===== config.mk =====
export PLATFORM = asap7
export DESIGN_NAME = fetch_datapath
export DESIGN_NICKNAME = d
export VERILOG_FILES = /design/src/rtl/fetch_datapath_pkg.sv /design/src/rtl/fetch_datapath_flopenr.sv /design/src/rtl/fetch_datapath.sv
export SDC_FILE = /design/constraint.sdc
export NUM_CORES = 1
export LEC_CHECK = 0
export BUFFER_PORTS_ARGS = -buffer_cell BUFx2_ASAP7_75t_R
export CAP_MARGIN = 25
export CORE_MARGIN = 1
export CORE_UTILIZATION = 50
export CORNER = WC
export DETAILED_ROUTE_END_ITERATION = 10
export GPL_TIMING_DRIVEN = 0
export PLACE_DENSITY_LB_ADDON = 0.1
export SLEW_MARGIN = 20
export SYNTH_ARGS = -nofsm -noshare
export SYNTH_HDL_FRONTEND = slang
export SYNTH_SLANG_ARGS = --single-unit

===== constraint.sdc =====
# times in ps, capacitances in fF
create_clock -name clk -period 430 [get_ports clk]
set_input_delay 43 -clock clk [delete_from_list [all_inputs] [get_ports clk]]
set_output_delay 43 -clock clk [all_outputs]
set_load 0.5 [all_outputs]

===== src/rtl/fetch_datapath_pkg.sv =====
// Shared definitions for the multicycle fetch datapath: next-PC select
// encodings, instruction-register fill state and the default reset PC.
package fetch_datapath_pkg;

    localparam logic [31:0] DEFAULT_RESET_PC = 32'h0000_0000;

    typedef enum logic [1:0] {
        PCSRC_ALU    = 2'b00,
        PCSRC_ALUOUT = 2'b01,
        PCSRC_JUMP   = 2'b10,
        PCSRC_HOLD   = 2'b11
    } pcsrc_e;

    typedef enum logic {
        ST_EMPTY = 1'b0,
        ST_VALID = 1'b1
    } fill_state_e;

endpackage


===== src/rtl/fetch_datapath_flopenr.sv =====
// Parameterised-width enable register with synchronous active-low reset;
// holds the PC and the instruction register.
module flopenr #(
    parameter int               WIDTH     = 32,
    parameter logic [WIDTH-1:0] RESET_VAL = '0
) (
    input  logic             clk,
    input  logic             reset,
    input  logic             en,
    input  logic [WIDTH-1:0] d,
    output logic [WIDTH-1:0] q
);

    logic [WIDTH-1:0] q_d;
    logic [WIDTH-1:0] q_q;

    always_comb begin
        q_d = q_q;
        if (en) q_d = d;
    end

    always_ff @(posedge clk) begin
        if (!reset) q_q <= RESET_VAL;
        else        q_q <= q_d;
    end

    assign q = q_q;

endmodule


===== src/rtl/fetch_datapath.sv =====
// Multicycle fetch datapath: PC, IR, MDR and ALUOut registers plus address
// and next-PC muxing. Define FETCH_JUMP_EN to enable the pcsrc=10 jump target.
module fetch_datapath
    import fetch_datapath_pkg::*;
#(
    parameter logic [31:0] RESET_PC = DEFAULT_RESET_PC
) (
    input  logic        clk,
    input  logic        reset,
    input  logic        pcen,
    input  logic        irwrite,
    input  logic        iord,
    input  logic [1:0]  pcsrc,
    input  logic [31:0] aluresult,
    input  logic [31:0] readdata,
    output logic [31:0] adr,
    output logic [31:0] pc,
    output logic [31:0] instr,
    output logic [31:0] data,
    output logic [31:0] aluout,
    output logic [5:0]  op,
    output logic [5:0]  funct,
    output logic        instr_valid,
    output logic [31:0] instr_count
);

    logic [31:0] pcnext;
    logic [31:0] data_d, data_q;
    logic [31:0] aluout_d, aluout_q;
    logic [31:0] instr_count_d, instr_count_q;
    fill_state_e state_q;
    logic        instr_valid_q;

    // Jump target splices the pre-edge PC region with the IR's 26-bit index.
    always_comb begin
        pcnext = pc;
        case (pcsrc_e'(pcsrc))
            PCSRC_ALU:    pcnext = aluresult;
            PCSRC_ALUOUT: pcnext = aluout_q;
`ifdef FETCH_JUMP_EN
            PCSRC_JUMP:   pcnext = {pc[31:28], instr[25:0], 2'b00};
`endif
            default:      pcnext = pc;
        endcase
    end

    flopenr #(.WIDTH(32), .RESET_VAL(RESET_PC)) u_pc_reg (
        .clk   (clk),
        .reset (reset),
        .en    (pcen),
        .d     (pcnext),
        .q     (pc)
    );

    flopenr #(.WIDTH(32), .RESET_VAL(32'h0)) u_instr_reg (
        .clk   (clk),
        .reset (reset),
        .en    (irwrite),
        .d     (readdata),
        .q     (instr)
    );

    always_comb begin
        data_d        = readdata;
        aluout_d      = aluresult;
        instr_count_d = instr_count_q;
        if (irwrite) instr_count_d = instr_count_q + 32'd1;
    end

    always_ff @(posedge clk) begin
        if (!reset) begin
            data_q        <= '0;
            aluout_q      <= '0;
            instr_count_q <= '0;
        end else begin
            data_q        <= data_d;
            aluout_q      <= aluout_d;
            instr_count_q <= instr_count_d;
        end
    end

    // IR fill tracker: leaves EMPTY on the first IR write, only reset returns it.
    always_ff @(posedge clk) begin
        if (!reset) begin
            state_q       <= ST_EMPTY;
            instr_valid_q <= 1'b0;
        end else begin
            case (state_q)
                ST_EMPTY: if (irwrite) begin
                    state_q       <= ST_VALID;
                    instr_valid_q <= 1'b1;
                end
                default: begin
                    state_q       <= ST_VALID;
                    instr_valid_q <= 1'b1;
                end
            endcase
        end
    end

    assign adr         = iord ? aluout_q : pc;
    assign data        = data_q;
    assign aluout      = aluout_q;
    assign instr_valid = instr_valid_q;
    assign instr_count = instr_count_q;
    assign op          = instr_valid_q ? instr[31:26] : 6'd0;
    assign funct       = instr_valid_q ? instr[5:0]   : 6'd0;

endmodule

===== asap7_excerpts/config.mk =====
# Excerpt of asap7/config.mk
# The design's config.mk overrides what is set with ?=.
export DONT_USE_CELLS          = *x1p*_ASAP7* *xp*_ASAP7*
export DONT_USE_CELLS          += SDF* ICG*
export PLACE_DENSITY ?= 0.60
export MIN_ROUTING_LAYER       ?= M2
export MIN_CLK_ROUTING_LAYER   ?= M4
export MAX_ROUTING_LAYER       ?= M7

===== asap7_excerpts/tech.lef =====
# Excerpt of asap7/lef/asap7_tech_1x_201209.lef
LAYER M1
  TYPE ROUTING ;
  DIRECTION VERTICAL ;
  PITCH 0.036 ;
  WIDTH 0.018 ;
END M1
LAYER M2
  TYPE ROUTING ;
  DIRECTION HORIZONTAL ;
  WIDTH 0.018 ;
  PITCH 0.045 0.036 ;
END M2
LAYER M3
  TYPE ROUTING ;
  DIRECTION VERTICAL ;
  PITCH 0.036 ;
  WIDTH 0.018 ;
END M3
LAYER M4
  TYPE ROUTING ;
  DIRECTION HORIZONTAL ;
  PITCH 0.048 ;
  WIDTH 0.024 ;
END M4
LAYER M5
  TYPE ROUTING ;
  DIRECTION VERTICAL ;
  PITCH 0.048 ;
  WIDTH 0.024 ;
END M5
LAYER M6
  TYPE ROUTING ;
  DIRECTION HORIZONTAL ;
  PITCH 0.064 ;
  WIDTH 0.032 ;
END M6
LAYER M7
  TYPE ROUTING ;
  DIRECTION VERTICAL ;
  PITCH 0.064 ;
  WIDTH 0.032 ;
  TYPE ROUTING ;
  DIRECTION VERTICAL ;
END M7
# Excerpt of asap7/lef/asap7sc7p5t_28_R_1x_220121a.lef
SITE asap7sc7p5t
  CLASS CORE ;
  SIZE 0.054 BY 0.270 ;
END asap7sc7p5t

===== asap7_excerpts/setRC.tcl =====
# Excerpt of asap7/setRC.tcl
# Resistance in kohm and capacitance in fF, per um of wire. Final timing uses extracted values instead.
set_layer_rc -layer M2 -resistance 4.62311E-02 -capacitance 1.84542E-01
set_layer_rc -layer M3 -resistance 3.63251E-02 -capacitance 1.53955E-01
set_layer_rc -layer M4 -resistance 2.03083E-02 -capacitance 1.89434E-01
set_layer_rc -layer M5 -resistance 1.93005E-02 -capacitance 1.71593E-01
set_layer_rc -layer M6 -resistance 1.18619E-02 -capacitance 1.76146E-01
set_layer_rc -layer M7 -resistance 1.25311E-02 -capacitance 1.47030E-01
set_wire_rc -signal -resistance 3.23151E-02 -capacitance 1.73323E-01
set_wire_rc -clock -resistance 5.13971E-02 -capacitance 1.44549E-01

===== asap7_excerpts/cells.lib =====
/* An excerpt, not the whole library; the values are those that the flow read. Cells: for some kinds
   of gate, the type with the most total area after synthesis of run 1. It also covers part of the
   worst setup path after layout of run 1. Delay tables are given for some arcs of that path. Of an
   arc's conditions, only those that set its delay on the path are kept. Further tables are
   examples, with their first few index points only. Units and nominal conditions, the same in each
   file, are given once. Everything else is left out. */
/* asap7/lib/NLDM/asap7sc7p5t_INVBUF_RVT_SS_nldm_220122.lib.gz */
library (asap7sc7p5t_INVBUF_RVT_SS_nldm_211120) {
  delay_model : table_lookup;
  capacitive_load_unit (1,ff);
  leakage_power_unit : "1pW";
  time_unit : "1ps";
  voltage_unit : "1V";
  nom_temperature : 100;
  nom_voltage : 0.63;
  operating_conditions (PVT_0P63V_100C) {
    process : 1;
    temperature : 100;
    voltage : 0.63;
  }
  cell (BUFx2_ASAP7_75t_R) {
    area : 0.0729;
    leakage_power () {
      value : 1885.9;
    }
    pin (Y) {
      direction : output;
      function : "A";
    }
    pin (A) {
      direction : input;
      capacitance : 0.5065;
    }
  }
  cell (INVx1_ASAP7_75t_R) {
    area : 0.04374;
    leakage_power () {
      value : 707.158;
    }
    pin (Y) {
      direction : output;
      function : "!A";
    }
    pin (A) {
      direction : input;
      capacitance : 0.578766;
    }
  }
}
/* asap7/lib/NLDM/asap7sc7p5t_OA_RVT_SS_nldm_211120.lib.gz */
library (asap7sc7p5t_OA_RVT_SS_nldm_211120) {
  lu_table_template (delay_template_7x7_x1) {
    variable_1 : input_net_transition;
    variable_2 : total_output_net_capacitance;
  }
  cell (OA211x2_ASAP7_75t_R) {
    area : 0.11664;
    leakage_power () {
      value : 2244.72;
    }
    pin (Y) {
      direction : output;
      function : "(A1 * B * C) + (A2 * B * C)";
    }
    pin (A1) {
      direction : input;
      capacitance : 0.452518;
    }
    pin (A2) {
      direction : input;
      capacitance : 0.481403;
    }
    pin (B) {
      direction : input;
      capacitance : 0.364942;
    }
    pin (C) {
      direction : input;
      capacitance : 0.375156;
    }
  }
  cell (OAI21x1_ASAP7_75t_R) {
    area : 0.11664;
    pin (Y) {
      direction : output;
      function : "(!A1 * !A2) + (!B)";
      timing () {
        related_pin : "B";
        timing_sense : negative_unate;
        timing_type : combinational;
        when : "(!A1 * A2)";
        cell_rise (delay_template_7x7_x1) {
          index_1 ("5, 10, 20, 40, 80, 160, 320");
          index_2 ("0.72, 1.44, 2.88, 5.76, 11.52, 23.04, 46.08");
          values ( \
            "8.19309, 10.6471, 15.4318, 24.8415, 43.4322, 80.3532, 154.138", \
            "10.0021, 12.4443, 17.2734, 26.6699, 45.2691, 82.1106, 155.905", \
            "13.127, 16.0985, 20.9088, 30.3401, 48.9148, 85.7386, 159.617", \
            "17.3281, 21.4782, 27.9025, 37.7898, 56.5249, 93.3597, 166.807", \
            "22.5273, 28.4069, 37.5461, 51.2348, 71.7405, 108.416, 181.954", \
            "29.4795, 37.3772, 49.853, 68.9782, 97.3954, 139.059, 212.137", \
            "37.8437, 48.1842, 65.2948, 91.8773, 131.752, 189.849, 273.82" \
          );
        }
      }
    }
    pin (A1) {
      direction : input;
      capacitance : 1.02824;
    }
    pin (A2) {
      direction : input;
      capacitance : 0.874367;
    }
    pin (B) {
      direction : input;
      capacitance : 1.16756;
    }
  }
}
/* asap7/lib/NLDM/asap7sc7p5t_SEQ_RVT_SS_nldm_220123.lib */
library (asap7sc7p5t_SEQ_RVT_SS_nldm_220123) {
  lu_table_template (delay_template_7x7) {
    variable_1 : input_net_transition;
    variable_2 : total_output_net_capacitance;
  }
  power_lut_template (passive_power_template_7x1) {
    variable_1 : input_transition_time;
  }
  cell (DFFHQNx1_ASAP7_75t_R) {
    area : 0.2916;
    leakage_power () {
      value : 3148.24;
    }
    pin (QN) {
      direction : output;
      function : "IQN";
      timing () {
        related_pin : "CLK";
        timing_sense : non_unate;
        timing_type : rising_edge;
        cell_fall (delay_template_7x7) {
          index_1 ("5, 10, 20, 40, 80, 160, 320");
          index_2 ("0.72, 1.44, 2.88, 5.76, 11.52, 23.04, 46.08");
          values ( \
            "68.9433, 77.2515, 90.3294, 109.369, 140.568, 197.644, 309.42", \
            "70.7562, 79.0601, 92.1511, 111.196, 142.39, 199.458, 311.233", \
            "74.375, 82.6789, 95.7604, 114.813, 145.952, 203.077, 314.854", \
            "81.2066, 89.5065, 102.591, 121.647, 152.842, 209.916, 321.694", \
            "91.8459, 100.137, 113.216, 132.27, 163.476, 220.554, 332.333", \
            "106.723, 115.02, 128.135, 147.19, 178.431, 235.508, 347.295", \
            "127.73, 135.986, 149.019, 168.13, 199.333, 256.593, 368.331" \
          );
        }
      }
    }
    pin (CLK) {
      direction : input;
      capacitance : 0.446638;
      internal_power () {
        when : "(!D * !QN)";
        fall_power (passive_power_template_7x1) {
          index_1 ("5, 10, 20");
          values ( \
            "0.451302, 0.449199, 0.445102" \
          );
        }
      }
    }
    pin (D) {
      direction : input;
      capacitance : 0.524726;
    }
    ff (IQN,IQNN) {
      clocked_on : "CLK";
      next_state : "!D";
    }
  }
}
/* asap7/lib/NLDM/asap7sc7p5t_SIMPLE_RVT_SS_nldm_211120.lib.gz */
library (asap7sc7p5t_SIMPLE_RVT_SS_nldm_211120) {
  lu_table_template (delay_template_7x7_x1) {
    variable_1 : input_net_transition;
    variable_2 : total_output_net_capacitance;
  }
  cell (AND2x2_ASAP7_75t_R) {
    area : 0.08748;
    leakage_power () {
      value : 2258.46;
    }
    pin (Y) {
      direction : output;
      function : "(A * B)";
    }
    pin (A) {
      direction : input;
      capacitance : 0.447496;
    }
    pin (B) {
      direction : input;
      capacitance : 0.490388;
    }
  }
  cell (OR4x1_ASAP7_75t_R) {
    area : 0.10206;
    pin (Y) {
      direction : output;
      function : "(A) + (B) + (C) + (D)";
      timing () {
        related_pin : "B";
        timing_sense : positive_unate;
        timing_type : combinational;
        cell_fall (delay_template_7x7_x1) {
          index_1 ("5, 10, 20, 40, 80, 160, 320");
          index_2 ("0.72, 1.44, 2.88, 5.76, 11.52, 23.04, 46.08");
          values ( \
            "53.5933, 59.8954, 70.001, 86.7188, 116.28, 172.637, 284.142", \
            "54.46, 60.7786, 70.8689, 87.5914, 117.189, 173.514, 285.011", \
            "56.2461, 62.5703, 72.6589, 89.3761, 118.943, 175.312, 286.807", \
            "60.2463, 66.5584, 76.6712, 93.4106, 122.963, 179.326, 290.829", \
            "68.0551, 74.5163, 84.7357, 101.497, 131.176, 187.468, 298.966", \
            "79.5323, 86.1476, 96.8014, 114.194, 144.554, 201.183, 312.567", \
            "98.5122, 105.698, 116.668, 134.674, 165.344, 222.549, 334.694" \
          );
        }
      }
    }
    pin (A) {
      direction : input;
      capacitance : 0.553988;
    }
    pin (B) {
      direction : input;
      capacitance : 0.50988;
    }
    pin (C) {
      direction : input;
      capacitance : 0.505853;
    }
    pin (D) {
      direction : input;
      capacitance : 0.524946;
    }
  }
}

# [After elaboration in Yosys (flattened, before gate mapping)]
# Index checks and enable logic that the tools add are counted.
[word_totals] reg_bits=162 wordCells=21 in_bits=71 output_inout_bits=205
[classes] n_eq_ne=1 add_sub_neg=1 n_reduce_logical=4 muxes=8
[op_table] op="32-bit case mux with 2 select lines" count=1
[op_table] op="32-bit by 1-bit adder with 32-bit output, second input constant" count=1
[op_table] op="32-bit two-way mux" count=1
[op_table] op="6-bit two-way mux" count=2
[op_table] op="1-bit two-way mux" count=4
[op_table] op="2-bit nonzero test" count=2
[op_table] op="2-bit by 1-bit == test with 1-bit output, second input constant" count=1
[op_table] op="2-bit zero test" count=1
[op_table] op="2-bit AND reduction" count=1

# [Longest topological paths before layout]
# Gate-level depths: netlist of run 1.
[logic_depth] ltp_word=3 ltp_mapped=6

# [Hierarchy]
# A second synthesis of run 1 with hierarchy kept.
[unflattened] cells_unflattened=1009 hier_area_um2=120.285
[modules_own_cells] module="fetch_datapath" n_inst=1 cells_per_inst=669 area_each_um2=77.099
[modules_own_cells] module="flopenr" n_inst=2 cells_per_inst=170 area_each_um2=21.593

# [Least setup slack after synthesis of run 1]
# Ideal clock, no wire load.
[synth_path] kind="register -> register" start="register instr_count_q[14], in the netlist instr_count[14]" end="register instr_count_q[30], in the netlist instr_count[30]" setup_ps=30.0 synth_period_minus_slack_ps=397.7 t_required_ps=400.0 path_buffers=0 arrival_ps=367.8 stages_incl_launch_ff=5 slack_ps=32.3 cell_sequence="DFFHQNx1 OR4x2 OR4x1 OR5x1 OAI21x1"
[synth_between] elab_chain_cells=1
[synth_lines] element="start, declared" line="fetch_datapath.sv:30" text="logic [31:0] instr_count_d, instr_count_q;"
[synth_lines] element="start signal, assigned" line="fetch_datapath.sv:78" text="instr_count_q <= instr_count_d;"
[synth_lines] element="32-bit by 1-bit adder with 32-bit output" line="fetch_datapath.sv:67" text="if (irwrite) instr_count_d = instr_count_q + 32'd1;"
# No other way between the ends.
# A chain may end at the register's enable or synchronous reset.

# [Worst setup path after layout of run 1]
# Same ends and word-level chain as after synthesis.

# [Cells and area after synthesis of run 1, for the excerpt's cell types]
[synth_cell_usage] cell="DFFHQNx1" count=162 total_area_um2=47.239
[synth_cell_usage] cell="AND2x2" count=109 total_area_um2=9.535
[synth_cell_usage] cell="BUFx2" count=113 total_area_um2=8.238
[synth_cell_usage] cell="OA211x2" count=64 total_area_um2=7.465
[synth_cell_usage] cell="INVx1" count=167 total_area_um2=7.305
[synth_cell_usage] cell="OR4x1" count=17 total_area_um2=1.735
[synth_cell_usage] cell="OAI21x1" count=10 total_area_um2=1.166
[synth_cell_usage] cell="other types (23)" count=326 total_area_um2=32.163
[synth_cell_usage] cell="all cells" count=968 total_area_um2=114.847

# [Worst setup path after layout of run 1, arc by arc]
# Loads are pin plus wire capacitance. Wire resistance can move a delay away from a plain table lookup.
[layout_launch] kind="register -> register" launch_clk_at_ps=124.1
[layout_path_arcs] cell="DFFHQNx1" pins="CLK to QN" edges="rise to fall" wire_delay_in_ps=0.0 in_slew_ps=25.4 fanout=7 output_load_fF=5.78 arc_delay_ps=116.2
[layout_path_arcs] cell="OR4x2" pins="A to Y" edges="fall to fall" wire_delay_in_ps=1.3 in_slew_ps=84.2 fanout=7 output_load_fF=5.95 arc_delay_ps=101.5
[layout_path_arcs] cell="OR4x1" pins="B to Y" edges="fall to fall" wire_delay_in_ps=0.9 in_slew_ps=53.3 fanout=4 output_load_fF=3.84 arc_delay_ps=84.8
[layout_path_arcs] cell="OR5x1" pins="D to Y" edges="fall to fall" wire_delay_in_ps=0.3 in_slew_ps=55.6 fanout=1 output_load_fF=1.31 arc_delay_ps=83.8
[layout_path_arcs] cell="OAI21x1" pins="B to Y" edges="fall to rise" wire_delay_in_ps=0.1 in_slew_ps=32.9 fanout=1 output_load_fF=0.66 arc_delay_ps=15.5
[layout_capture] arrival_ps=528.6 t_required_ps=530.6 slack_ps=2.1

==> reports/summary.txt, run 1 <==
Status - finished clean
Setup CP Type - reg -> reg
Post-layout worst setup margin - 2.072 ps
Reg-to-reg slack, setup - 2 ps
Worst EP arrival - 529 ps
Nets@finish - 1523
Multi-input gate area - 50.81 µm²
H-tree depth - 4
Least-Margin Pin Slew - 99.99 ps
Post-synth top area share - 0.4113
Core Footprint - 224.5 µm²
# port buffers - 274
Top post-synthesis cells by count - 167 x INVx1, 162 x DFFHQNx1, 113 x BUFx2, 109 x AND2x2, 74 x AO21x1
Vias - 10010
Final slew viol count - 0
Initial DRT Pass Iterations - 4
Crit. End Element - flip-flop
Initial core utilization - 0.5115
Post-DR vias/cell - 6.356
TritonCTS clock tree - built
Slew headroom - 0.6875
First-pass GRT wire length - 4.575 mm
Dpl ws - 6.227 ps
M3 global-route usage - 0.2528
Worst hold start - aluresult[31]
Cell count of the worst reg-to-reg path - 4
Final setup fails - 0
Unrepaired setup endpoints after global routing - true
Row count - 55
Predominant post-synthesis flop cell - DFFHQNx1
GRT overflow - 0
Max-capacitance violation count - 0
Yosys cell types - 30
Clk buf depth - 2
Routed Antenna Nets - 0
Iter 0 DRT Violations - 129
Reg clk slew, reported paths - 26 ps
Gate count of the mapped netlist - 968
M2 Usage GRT - 0.2529
GRT Max-Usage Layer - M2
VDD IR-drop max - 0.002717 V
Reg2reg start - instr_count[14]
DRT Wirelength - 2.975 mm
Root Buffer - BUFx4
M4 global-route usage - 0.03751
Hold WC Path Type - in -> reg
Total Routing Usage GR - 0.1190
Most common cell in the netlist - INVx1
Async SR Flop Fraction - 0
Horiz. Die Dim - 17.16 µm
Synthesized Nets - 1039
Fin cells - 1575
Worst Path Max Fanout - 7
Yosys reg bits - 162
Mean post-synth cell area - 0.1186 µm²
Yosys warnings - 1
Critical Path Start Type - flip-flop
Delay-heaviest family, CP - simple AND/OR/NAND/NOR gates
RD Place Congestion - 0.5459
Cell area after synthesis - 114.8 µm²
Crit path time final - 427.9 ps
Register area share after synthesis - 0.4113
Cell taking the most area after synthesis - DFFHQNx1
FILL cells - 1199
CP bufs+invs - 0
Post-route DRC - 0
Fmax - 2.337 GHz
Num CTS Buffers - 17
# IOs - 276
Pin count of the biggest net entering global routing - 19
Die Y - 17.16 µm
Register area - 47.25 µm²
Share of cells above drive strength 1 - 0.5870
CP peak stage delay - 116 ps
CP Cell Sequence - OR4x2 -> OR4x1 -> OR5x1 -> OAI21x1
Synth top area cells - DFFHQNx1 41%, AND2x2 8.3%, BUFx2 7.2%
Pwr per Cell Area - 5460 mW/mm²
Worst EP required - 531 ps
Cell with the largest stage delay on the worst path - DFFHQNx1
Area delta synth->final - 39.19%
Die area - 294.3 µm²
Hold path depth - 4
Setup TNS Final - 0 ps
Leak Pwr - 2061 nW
Final Skew - 9.053 ps
Final period utilization - 0.9952
Clock sinks - 162
WHS Endpoint - aluout[31]
Placed cells - 1352
Hold Violations, Final - 0
Reg2Reg Capture Point - instr_count[30]
DR WL/cell - 1.889 µm
Diode count - 0
Skew-Pair Late Insertion Delay - 126 ps
Vias in the first global route - 9297
DP Wirelength - 2.186 mm
[cells in the final DEF (no fill, tap or decap), types with 6 or more instances in the layout]
cell type    n
AO21x1      74
NOR3x1      14
BUFx2      577
OA21x2      37
OR3x1       32
AND3x1      17
OR2x2        6
BUFx3       13
NAND2x1     70
AND2x2     109
OAI21x1     10
DFFHQNx1   161
AND5x1       7
NOR2x1      20
INVx1      167
BUFx10      17
OR5x1       11
OR4x1       17
OA211x2     64
[layout make-up]
| type | count | share of cell area |
|---|---|---|
| Inverter | 168 | 0.04606 |
| Tap cell | 110 | 0.02007 |
| Timing Repair Buffer | 465 | 0.2121 |
| Clock buffer | 19 | 0.02508 |
| Multi-Input combinational cell | 512 | 0.3179 |
| Clock inverter | 13 | 0.02417 |
| Buffer | 126 | 0.05910 |
| Sequential cell | 162 | 0.2956 |
[cell families after synthesis]
| group | synth area share |
|---|---|
| XOR/XNOR | 0.005713 |
| flip-flops | 0.4113 |
| buffers and inverters | 0.1462 |
| AND/OR/NAND/NOR | 0.2592 |
| AO/OA/AOI/OAI | 0.1775 |
[worst reg2reg max path, delay by kind of cell (launching register included)]
family | cells | stage delay (ps)
and+or+nand+nor | 3 | 273
AOI/OAI and AO/OA | 1 | 16
DFF | 1 | 116
[registers in the layout (all words and copies together), names as in the netlist]
signal	count
u_instr_reg.q	32
u_pc_reg.q	32
aluout	32
instr_valid	1
data	32
instr_count	32
state_q	1
[through the flow]
step	util	hold WS [ps]	instance area, µm²	power [mW]
global route	0.7119	0.02816	159.9	0.8946
CTS	0.7063	0.1410	158.6	0.8732
detailed placement	0.6147	76.59	138.0	0.5204
finish	0.7119	5.511	159.9	0.8728
global placement	0.6147	73.67	138.0	0.5193
floorplan	-	53.94	114.8	0.4704
[worst max-delay path by stage]
stage,slack [ps],to,startpoint,cells past startpoint
6_report,2,instr_count[30],instr_count[14],4
5_1_grt,-6,instr_count[30],instr_count[14],4
4_1_cts,0.2,instr_count[30],instr_count[10],5
3_5_place_dp,6,instr_count[30],instr_count[10],5
3_3_place_gp,8,instr_count[30],instr_count[10],5
2_1_floorplan,32,instr_count[30],instr_count[14],4
[layer usage]
layer,vias up,routed length [µm]
M5,2,119
M2,5135,1066
M7,-,0
M4,175,291
M1,4024,-
M3,675,1498
M6,0,0
[what timing repair did]
item | 4_1_cts | 5_1_grt
hold endpoints to repair | 98 | 15
endpoints found under the setup margin | 0 | 11
resized for setup | 0 | 2
hold buffers | 174 | 15
setup buffers | 0 | 2
[report_power, final]
part	internal [mW]	switching [mW]
Sequential	0.367	0.00970
Clock	0.176	0.165
Combinational	0.0923	0.0612
Power figures use the tool's default switching activity.
==> run 2: changes to the inputs <==
--- a/config.mk
+++ b/config.mk
@@ -8,7 +8,7 @@
 export BUFFER_PORTS_ARGS = -buffer_cell BUFx2_ASAP7_75t_R
 export CAP_MARGIN = 25
 export CORE_MARGIN = 1
-export CORE_UTILIZATION = 50
+export CORE_UTILIZATION = 35
 export CORNER = WC
 export DETAILED_ROUTE_END_ITERATION = 10
 export GPL_TIMING_DRIVEN = 0
@@ -16,4 +16,6 @@
 export SLEW_MARGIN = 20
 export SYNTH_ARGS = -nofsm -noshare
 export SYNTH_HDL_FRONTEND = slang
+export SYNTH_HIERARCHICAL = 1
+export SYNTH_MINIMUM_KEEP_SIZE = 0
 export SYNTH_SLANG_ARGS = --single-unit
==> constraint.sdc (replaced) <==
# times in ps, capacitances in fF
create_clock -name clk -period 450 [get_ports clk]
set_input_delay 45 -clock clk [delete_from_list [all_inputs] [get_ports clk]]
set_output_delay 45 -clock clk [all_outputs]
set_load 0.5 [all_outputs]
==> run 2 against run 1 <==
- sequential cell count stayed put
- synthesized cell count is 4.2% higher
- first-iteration DRC count is 18% lower
- non-clock buffer count is 51 lower
- critical path type unchanged
==> reports/summary.txt, run 2 <==
Leak Pwr - 2377 nW
Worst Path Max Fanout - 10
Worst EP required - 551 ps
Commonest non-fill, non-tap cells in the layout - 522 x BUFx2, 235 x AND2x2, 167 x INVx1
M4 Wirelength - 270 µm
Diode count - 0
Hold WC Path Type - in -> reg
Die Y - 20.54 µm
M2 Wirelength - 1.293 mm
Final Skew - 8.500 ps
Core Footprint - 339.1 µm²
Mean post-synth cell area - 0.1192 µm²
Yosys reg bits - 162
Hold Violations, Final - 0
Crit path time final - 431.6 ps
Setup CP Type - reg -> reg
First-pass GRT wire length - 4.954 mm
Routed Antenna Nets - 0
DRT Wirelength - 3.231 mm
Nets@finish - 1581
Yosys warnings - 34
Total power draw - 0.8378 mW
Status - finished clean
Share of cells above drive strength 1 - 0.6038
H-tree depth - 4
Max-capacitance violation count - 0
Least-Margin Pin Slew - 98.04 ps
Commonest non-fill, non-tap cell in the layout - BUFx2
Hold WS - 8.763 ps
Pin count of the biggest net entering global routing - 17
CTS hold repair buffers - 193
Slew headroom - 0.6936
Synth top area cells - DFFHQNx1 39%, AND2x2 17%, AO21x1 7.6%
Horiz. Die Dim - 20.54 µm
Final setup fails - 0
Register area share after synthesis - 0.3927
RD Place Congestion - 0.5670
Reg clk slew, reported paths - 25 ps
# IOs - 276
Die area - 421.8 µm²
Cell with the largest stage delay on the worst path - DFFHQNx1
Initial DRT Pass Iterations - 4
Post-route DRC - 0
Row count - 68
Num CTS Buffers - 17
Total Routing Usage GR - 0.09208
Setup bufs post-CTS - 0
DP Wirelength - 2.458 mm
GRT overflow - 0
Vias in the first global route - 9600
Area delta synth->final - 37.47%
Critical Path Start Type - flip-flop
FILL cells - 1885
Post-synth top area share - 0.3927
Cell area after synthesis - 120.3 µm²
Vias - 9952
Initial core utilization - 0.3547
Async SR Flop Fraction - 0
Pwr per Cell Area - 5067 mW/mm²
CP peak stage delay - 110 ps
WL M3 - 1.534 mm
Clock sinks - 162
Yosys cell types - 30
Clk buf depth - 2
Cell taking the most area after synthesis - DFFHQNx1
Top post-synthesis cells by count - 235 x AND2x2, 167 x INVx1, 162 x DFFHQNx1, 104 x AO21x1, 71 x NOR2x1
Worst EP arrival - 533 ps
CP Cell Sequence - OR4x1 -> OR3x1 -> BUFx2 -> OR5x1 -> OAI21x1
VDD IR-drop max - 0.002138 V
CTS resizes - 0
Fmax - 2.317 GHz
Setup TNS Final - 0 ps
# port buffers - 273
TritonCTS clock tree - built
Crit. End Element - flip-flop
Unrepaired setup endpoints after global routing - false
Final period utilization - 0.9592
Iter 0 DRT Violations - 106
Synthesized Nets - 1080
Most common cell in the netlist - AND2x2
Post-DR vias/cell - 6.002
Gate count of the mapped netlist - 1009
Root Buffer - BUFx4
DR WL/cell - 1.949 µm
Final slew viol count - 0
Predominant post-synthesis flop cell - DFFHQNx1
Skew-Pair Late Insertion Delay - 127 ps
-- run 2: cell count changes after synthesis, sizes merged, moves of 32 or more --
cell	before	now
OA211	64	1
BUF	126	58
NOR2	20	71
NAND2	70	9
OA21	37	69
AND2	109	245
-- run 2: area by class of cell --
| class | instances | area, µm² | area share |
|---|---|---|---|
| sequential | 162 | 47.24 | 0.2857 |
| tap | 136 | 3.966 | 0.02398 |
| clock buffer | 24 | 5.322 | 0.03218 |
| inverter | 168 | 7.363 | 0.04453 |
| timing repair buffer | 482 | 35.14 | 0.2125 |
| clock inverter | 7 | 0.6415 | 0.003880 |
| buffer | 58 | 6.357 | 0.03844 |
| multi-input combinational | 621 | 59.33 | 0.3588 |
-- run 2: cell families after synthesis --
logic type / Yosys count / share of synthesized area
xor gates and xnor gates: 5 / 0.006667
AOI/OAI and AO/OA: 190 / 0.1564
buffers and inverters: 226 / 0.1141
DFF: 162 / 0.3927
and+or+nand+nor: 426 / 0.3302
-- run 2: metrics by stage --
stage | instance area [µm²] | util | setup slack [ps] | instances
after global placement | 144.2 | 0.4251 | 23.26 | 1418
after CTS | 164.2 | 0.4842 | 17.95 | 1642
after detailed placement | 144.2 | 0.4251 | 22.02 | 1418
after global routing | 165.4 | 0.4877 | 2.564 | 1658
after floorplan | 120.3 | - | 49.66 | 1009
final | 165.4 | 0.4877 | 18.37 | 1658
-- run 2: where the power goes --
group / switching [mW] / leakage, nW / total [mW] / internal, mW
clock network: 0.135 / 122 / 0.338 / 0.202
registers: 0.00693 / 442 / 0.356 / 0.349
logic: 0.0575 / 1810 / 0.144 / 0.0846
-- run 2: final timing paths --
path / startpoint / end / slack [ps] / depth (start not counted)
setup / recovery: instr_count[4] / instr_count[25] / 18 / 5
hold / removal: reset / u_instr_reg/q[29] / 9 / 3
setup reg to reg: instr_count[4] / instr_count[25] / 18 / 5
hold reg to reg: state_q / state_q / 76 / 1
-- run 2: routing by layer --
metal | track usage | vias to the layer above | part of all wire
M3 | 0.1850 | 514 | 0.47
M6 | 0 | 0 | 0
M7 | 0 | - | 0
M4 | 0.03533 | 178 | 0.084
M1 | - | 4163 | -
M5 | 0.03084 | 2 | 0.041
M2 | 0.1982 | 5095 | 0.40
-- run 2: critical path: cells and delay by family (launching register included) --
family,cells,cell delay [ps]
buffers and inverters,1,52
AND/OR/NAND/NOR,3,226
AO/OA/AOI/OAI,1,15
flip-flops,1,110
==> run 3: changes to the inputs <==
--- a/config.mk
+++ b/config.mk
@@ -5,6 +5,7 @@
 export SDC_FILE = /design/constraint.sdc
 export NUM_CORES = 1
 export LEC_CHECK = 0
+export ABC_AREA = 1
 export BUFFER_PORTS_ARGS = -buffer_cell BUFx2_ASAP7_75t_R
 export CAP_MARGIN = 25
 export CORE_MARGIN = 1
==> run 3 against run 2 <==
- sequential power hardly changed
- area after synthesis grew 6.2%
- setup slack better by 19 ps
- routed wire length shrank 2.6%
- critical path depth fell by 1
- final area rose by 4.6%
==> reports/summary.txt, run 3 <==
Reg clk slew, reported paths - 24 ps
Yosys cell types - 27
Crit path time final - 413.1 ps
Internal power - 0.6125 mW
Num CTS Buffers - 17
M2 Wirelength - 1.255 mm
Critical Path Start Type - flip-flop
Predominant post-synthesis flop cell - DFFHQNx1
Reg2Reg Capture Point - instr_count[23]
Reg-to-reg slack, setup - 61 ps
Crit. End Element - output port
Hold WS - 6.156 ps
Final Skew - 7.717 ps
Worst EP arrival - 368 ps
Final period utilization - 0.9179
# port buffers - 273
Leak Pwr - 2259 nW
Total power draw - 0.8241 mW
Gate count of the mapped netlist - 992
Vias - 9611
Initial core utilization - 0.3544
Setup CP Type - reg -> out
Horiz. Die Dim - 21.10 µm
Dpl cell area - 151.7 µm²
Skew-Pair Late Insertion Delay - 127 ps
Final setup fails - 0
Die area - 445.2 µm²
Post-synth top area share - 0.3699
Clock sinks - 162
Switching pwr - 0.2094 mW
VDD IR-drop max - 0.002301 V
Commonest non-fill, non-tap cells in the layout - 526 x BUFx2, 162 x DFFHQNx1, 143 x NAND2x1
Pwr per Cell Area - 4767 mW/mm²
Synth top area cells - DFFHQNx1 37%, NAND2x1 9.8%, NAND2x2 7.7%
TritonCTS clock tree - built
Switch share - 0.2541
Hold Violations, Final - 0
Root Buffer - BUFx4
CTS resizes - 0
Least-Margin Pin Slew - 106.9 ps
Die Y - 21.10 µm
DR WL/cell - 1.903 µm
Fmax - 2.421 GHz
Initial DRT Pass Iterations - 4
Reg2reg start - instr_count[6]
Yosys reg bits - 162
Worst EP required - 405 ps
Commonest non-fill, non-tap cell in the layout - BUFx2
Layout Cell Area excl Fill - 172.9 µm²
Top post-synthesis cells by count - 162 x DFFHQNx1, 143 x NAND2x1, 109 x INVx1, 86 x AND2x2, 72 x AOI21x1
H-tree depth - 4
Pin count of the biggest net entering global routing - 17
DRT Wirelength - 3.146 mm
Yosys warnings - 34
Post-DR vias/cell - 5.814
Iter 0 DRT Violations - 65
Cell taking the most area after synthesis - DFFHQNx1
Hold WC Path Type - in -> reg
M4 Wirelength - 207 µm
Cell area after synthesis - 127.7 µm²
# IOs - 276
Nets@finish - 1571
Power share of the clock group - 0.381
Area delta synth->final - 35.40%
Clk buf depth - 2
Flop pwr share - 0.435
Setup TNS Final - 0 ps
Synthesized Nets - 1063
Status - finished clean
FILL cells - 1999
Total Routing Usage GR - 0.08595
Final slew viol count - 0
Comb pwr share - 0.184
Slew headroom - 0.6658
Register area share after synthesis - 0.3699
Core Footprint - 360.3 µm²
Worst Setup SP - instr_valid
Diode count - 0
Unrepaired setup endpoints after global routing - false
WL M3 - 1.563 mm
Row count - 70
GRT overflow - 0
First-pass GRT wire length - 4.862 mm
Post-route DRC - 0
RD Place Congestion - 0.5617
Cell count of the worst reg-to-reg path - 8
Mean post-synth cell area - 0.1287 µm²
Worst Path Max Fanout - 10
Max-capacitance violation count - 0
Most common cell in the netlist - DFFHQNx1
DP Wirelength - 2.405 mm
Worst Setup EP - op[3]
Routed Antenna Nets - 0
Highest routed metal layer - M5
Vias in the first global route - 9447
Share of cells above drive strength 1 - 0.5664
Async SR Flop Fraction - 0
Utilization after layout - 0.4799
[run 3: per-layer routing]
metal	up-vias	global-route usage
M1	4037	-
M2	4960	0.1814
M3	441	0.1803
M4	173	0.03072
M5	0	0.02517
M6	0	0
M7	-	0
[run 3: area by class of cell]
| type | count | area, µm² | area share |
|---|---|---|---|
| clock buffer | 27 | 5.074 | 0.02935 |
| clock inverter | 5 | 0.3937 | 0.002277 |
| buffer | 51 | 5.774 | 0.03340 |
| timing repair buffer | 489 | 35.65 | 0.2062 |
| tap | 140 | 4.082 | 0.02361 |
| inverter | 182 | 11.01 | 0.06367 |
| sequential | 162 | 47.24 | 0.2732 |
| multi-input combinational | 597 | 63.67 | 0.3683 |
[run 3: kinds of logic after synthesis]
family          share of synthesized area
compound gates                     0.1764
buf+inv                            0.1314
flops                              0.3699
simple gates                       0.3222
[run 3: worst max-delay path, stage by stage (launching register included)]
cell and delay [ps]:
DFFHQNx1 74, INVx1 41, BUFx2 60, AND2x2 39, BUFx2 26
[run 3: how the worst min path moves through the flow]
stage,startpoint,to,slack (ps),cells after the start
finish,readdata[10],u_instr_reg/q[10],6,5
global route,readdata[10],u_instr_reg/q[10],0.1,5
CTS,readdata[1],u_instr_reg/q[1],0.007,5
detailed placement,state_q,state_q,76,1
global placement,state_q,state_q,76,1
floorplan,reset,u_instr_reg/q[29],54,2
[run 3: power by group through the flow]
stage | Sequential (mW) | Clock (mW) | Combinational, mW
after floorplan | 0.369 | 0 | 0.0840
after global placement | 0.369 | 0 | 0.128
after detailed placement | 0.369 | 0 | 0.129
after CTS | 0.358 | 0.320 | 0.153
after global routing | 0.359 | 0.331 | 0.161
final | 0.358 | 0.314 | 0.152
[run 3: repair_timing]
action,in CTS,in global routing
hold buffers,210,6
endpoints found under the setup margin,0,0
setup buffers,0,0
endpoints found under the hold margin,130,6
[run 3: through the flow]
step / worst slack (ps) / cells
3_3_place_gp: 62.77 / 1405
5_1_grt: 14.99 / 1653
2_1_floorplan: 90.25 / 992
3_5_place_dp: 61.26 / 1405
4_1_cts: 30.10 / 1647
6_report: 36.93 / 1653
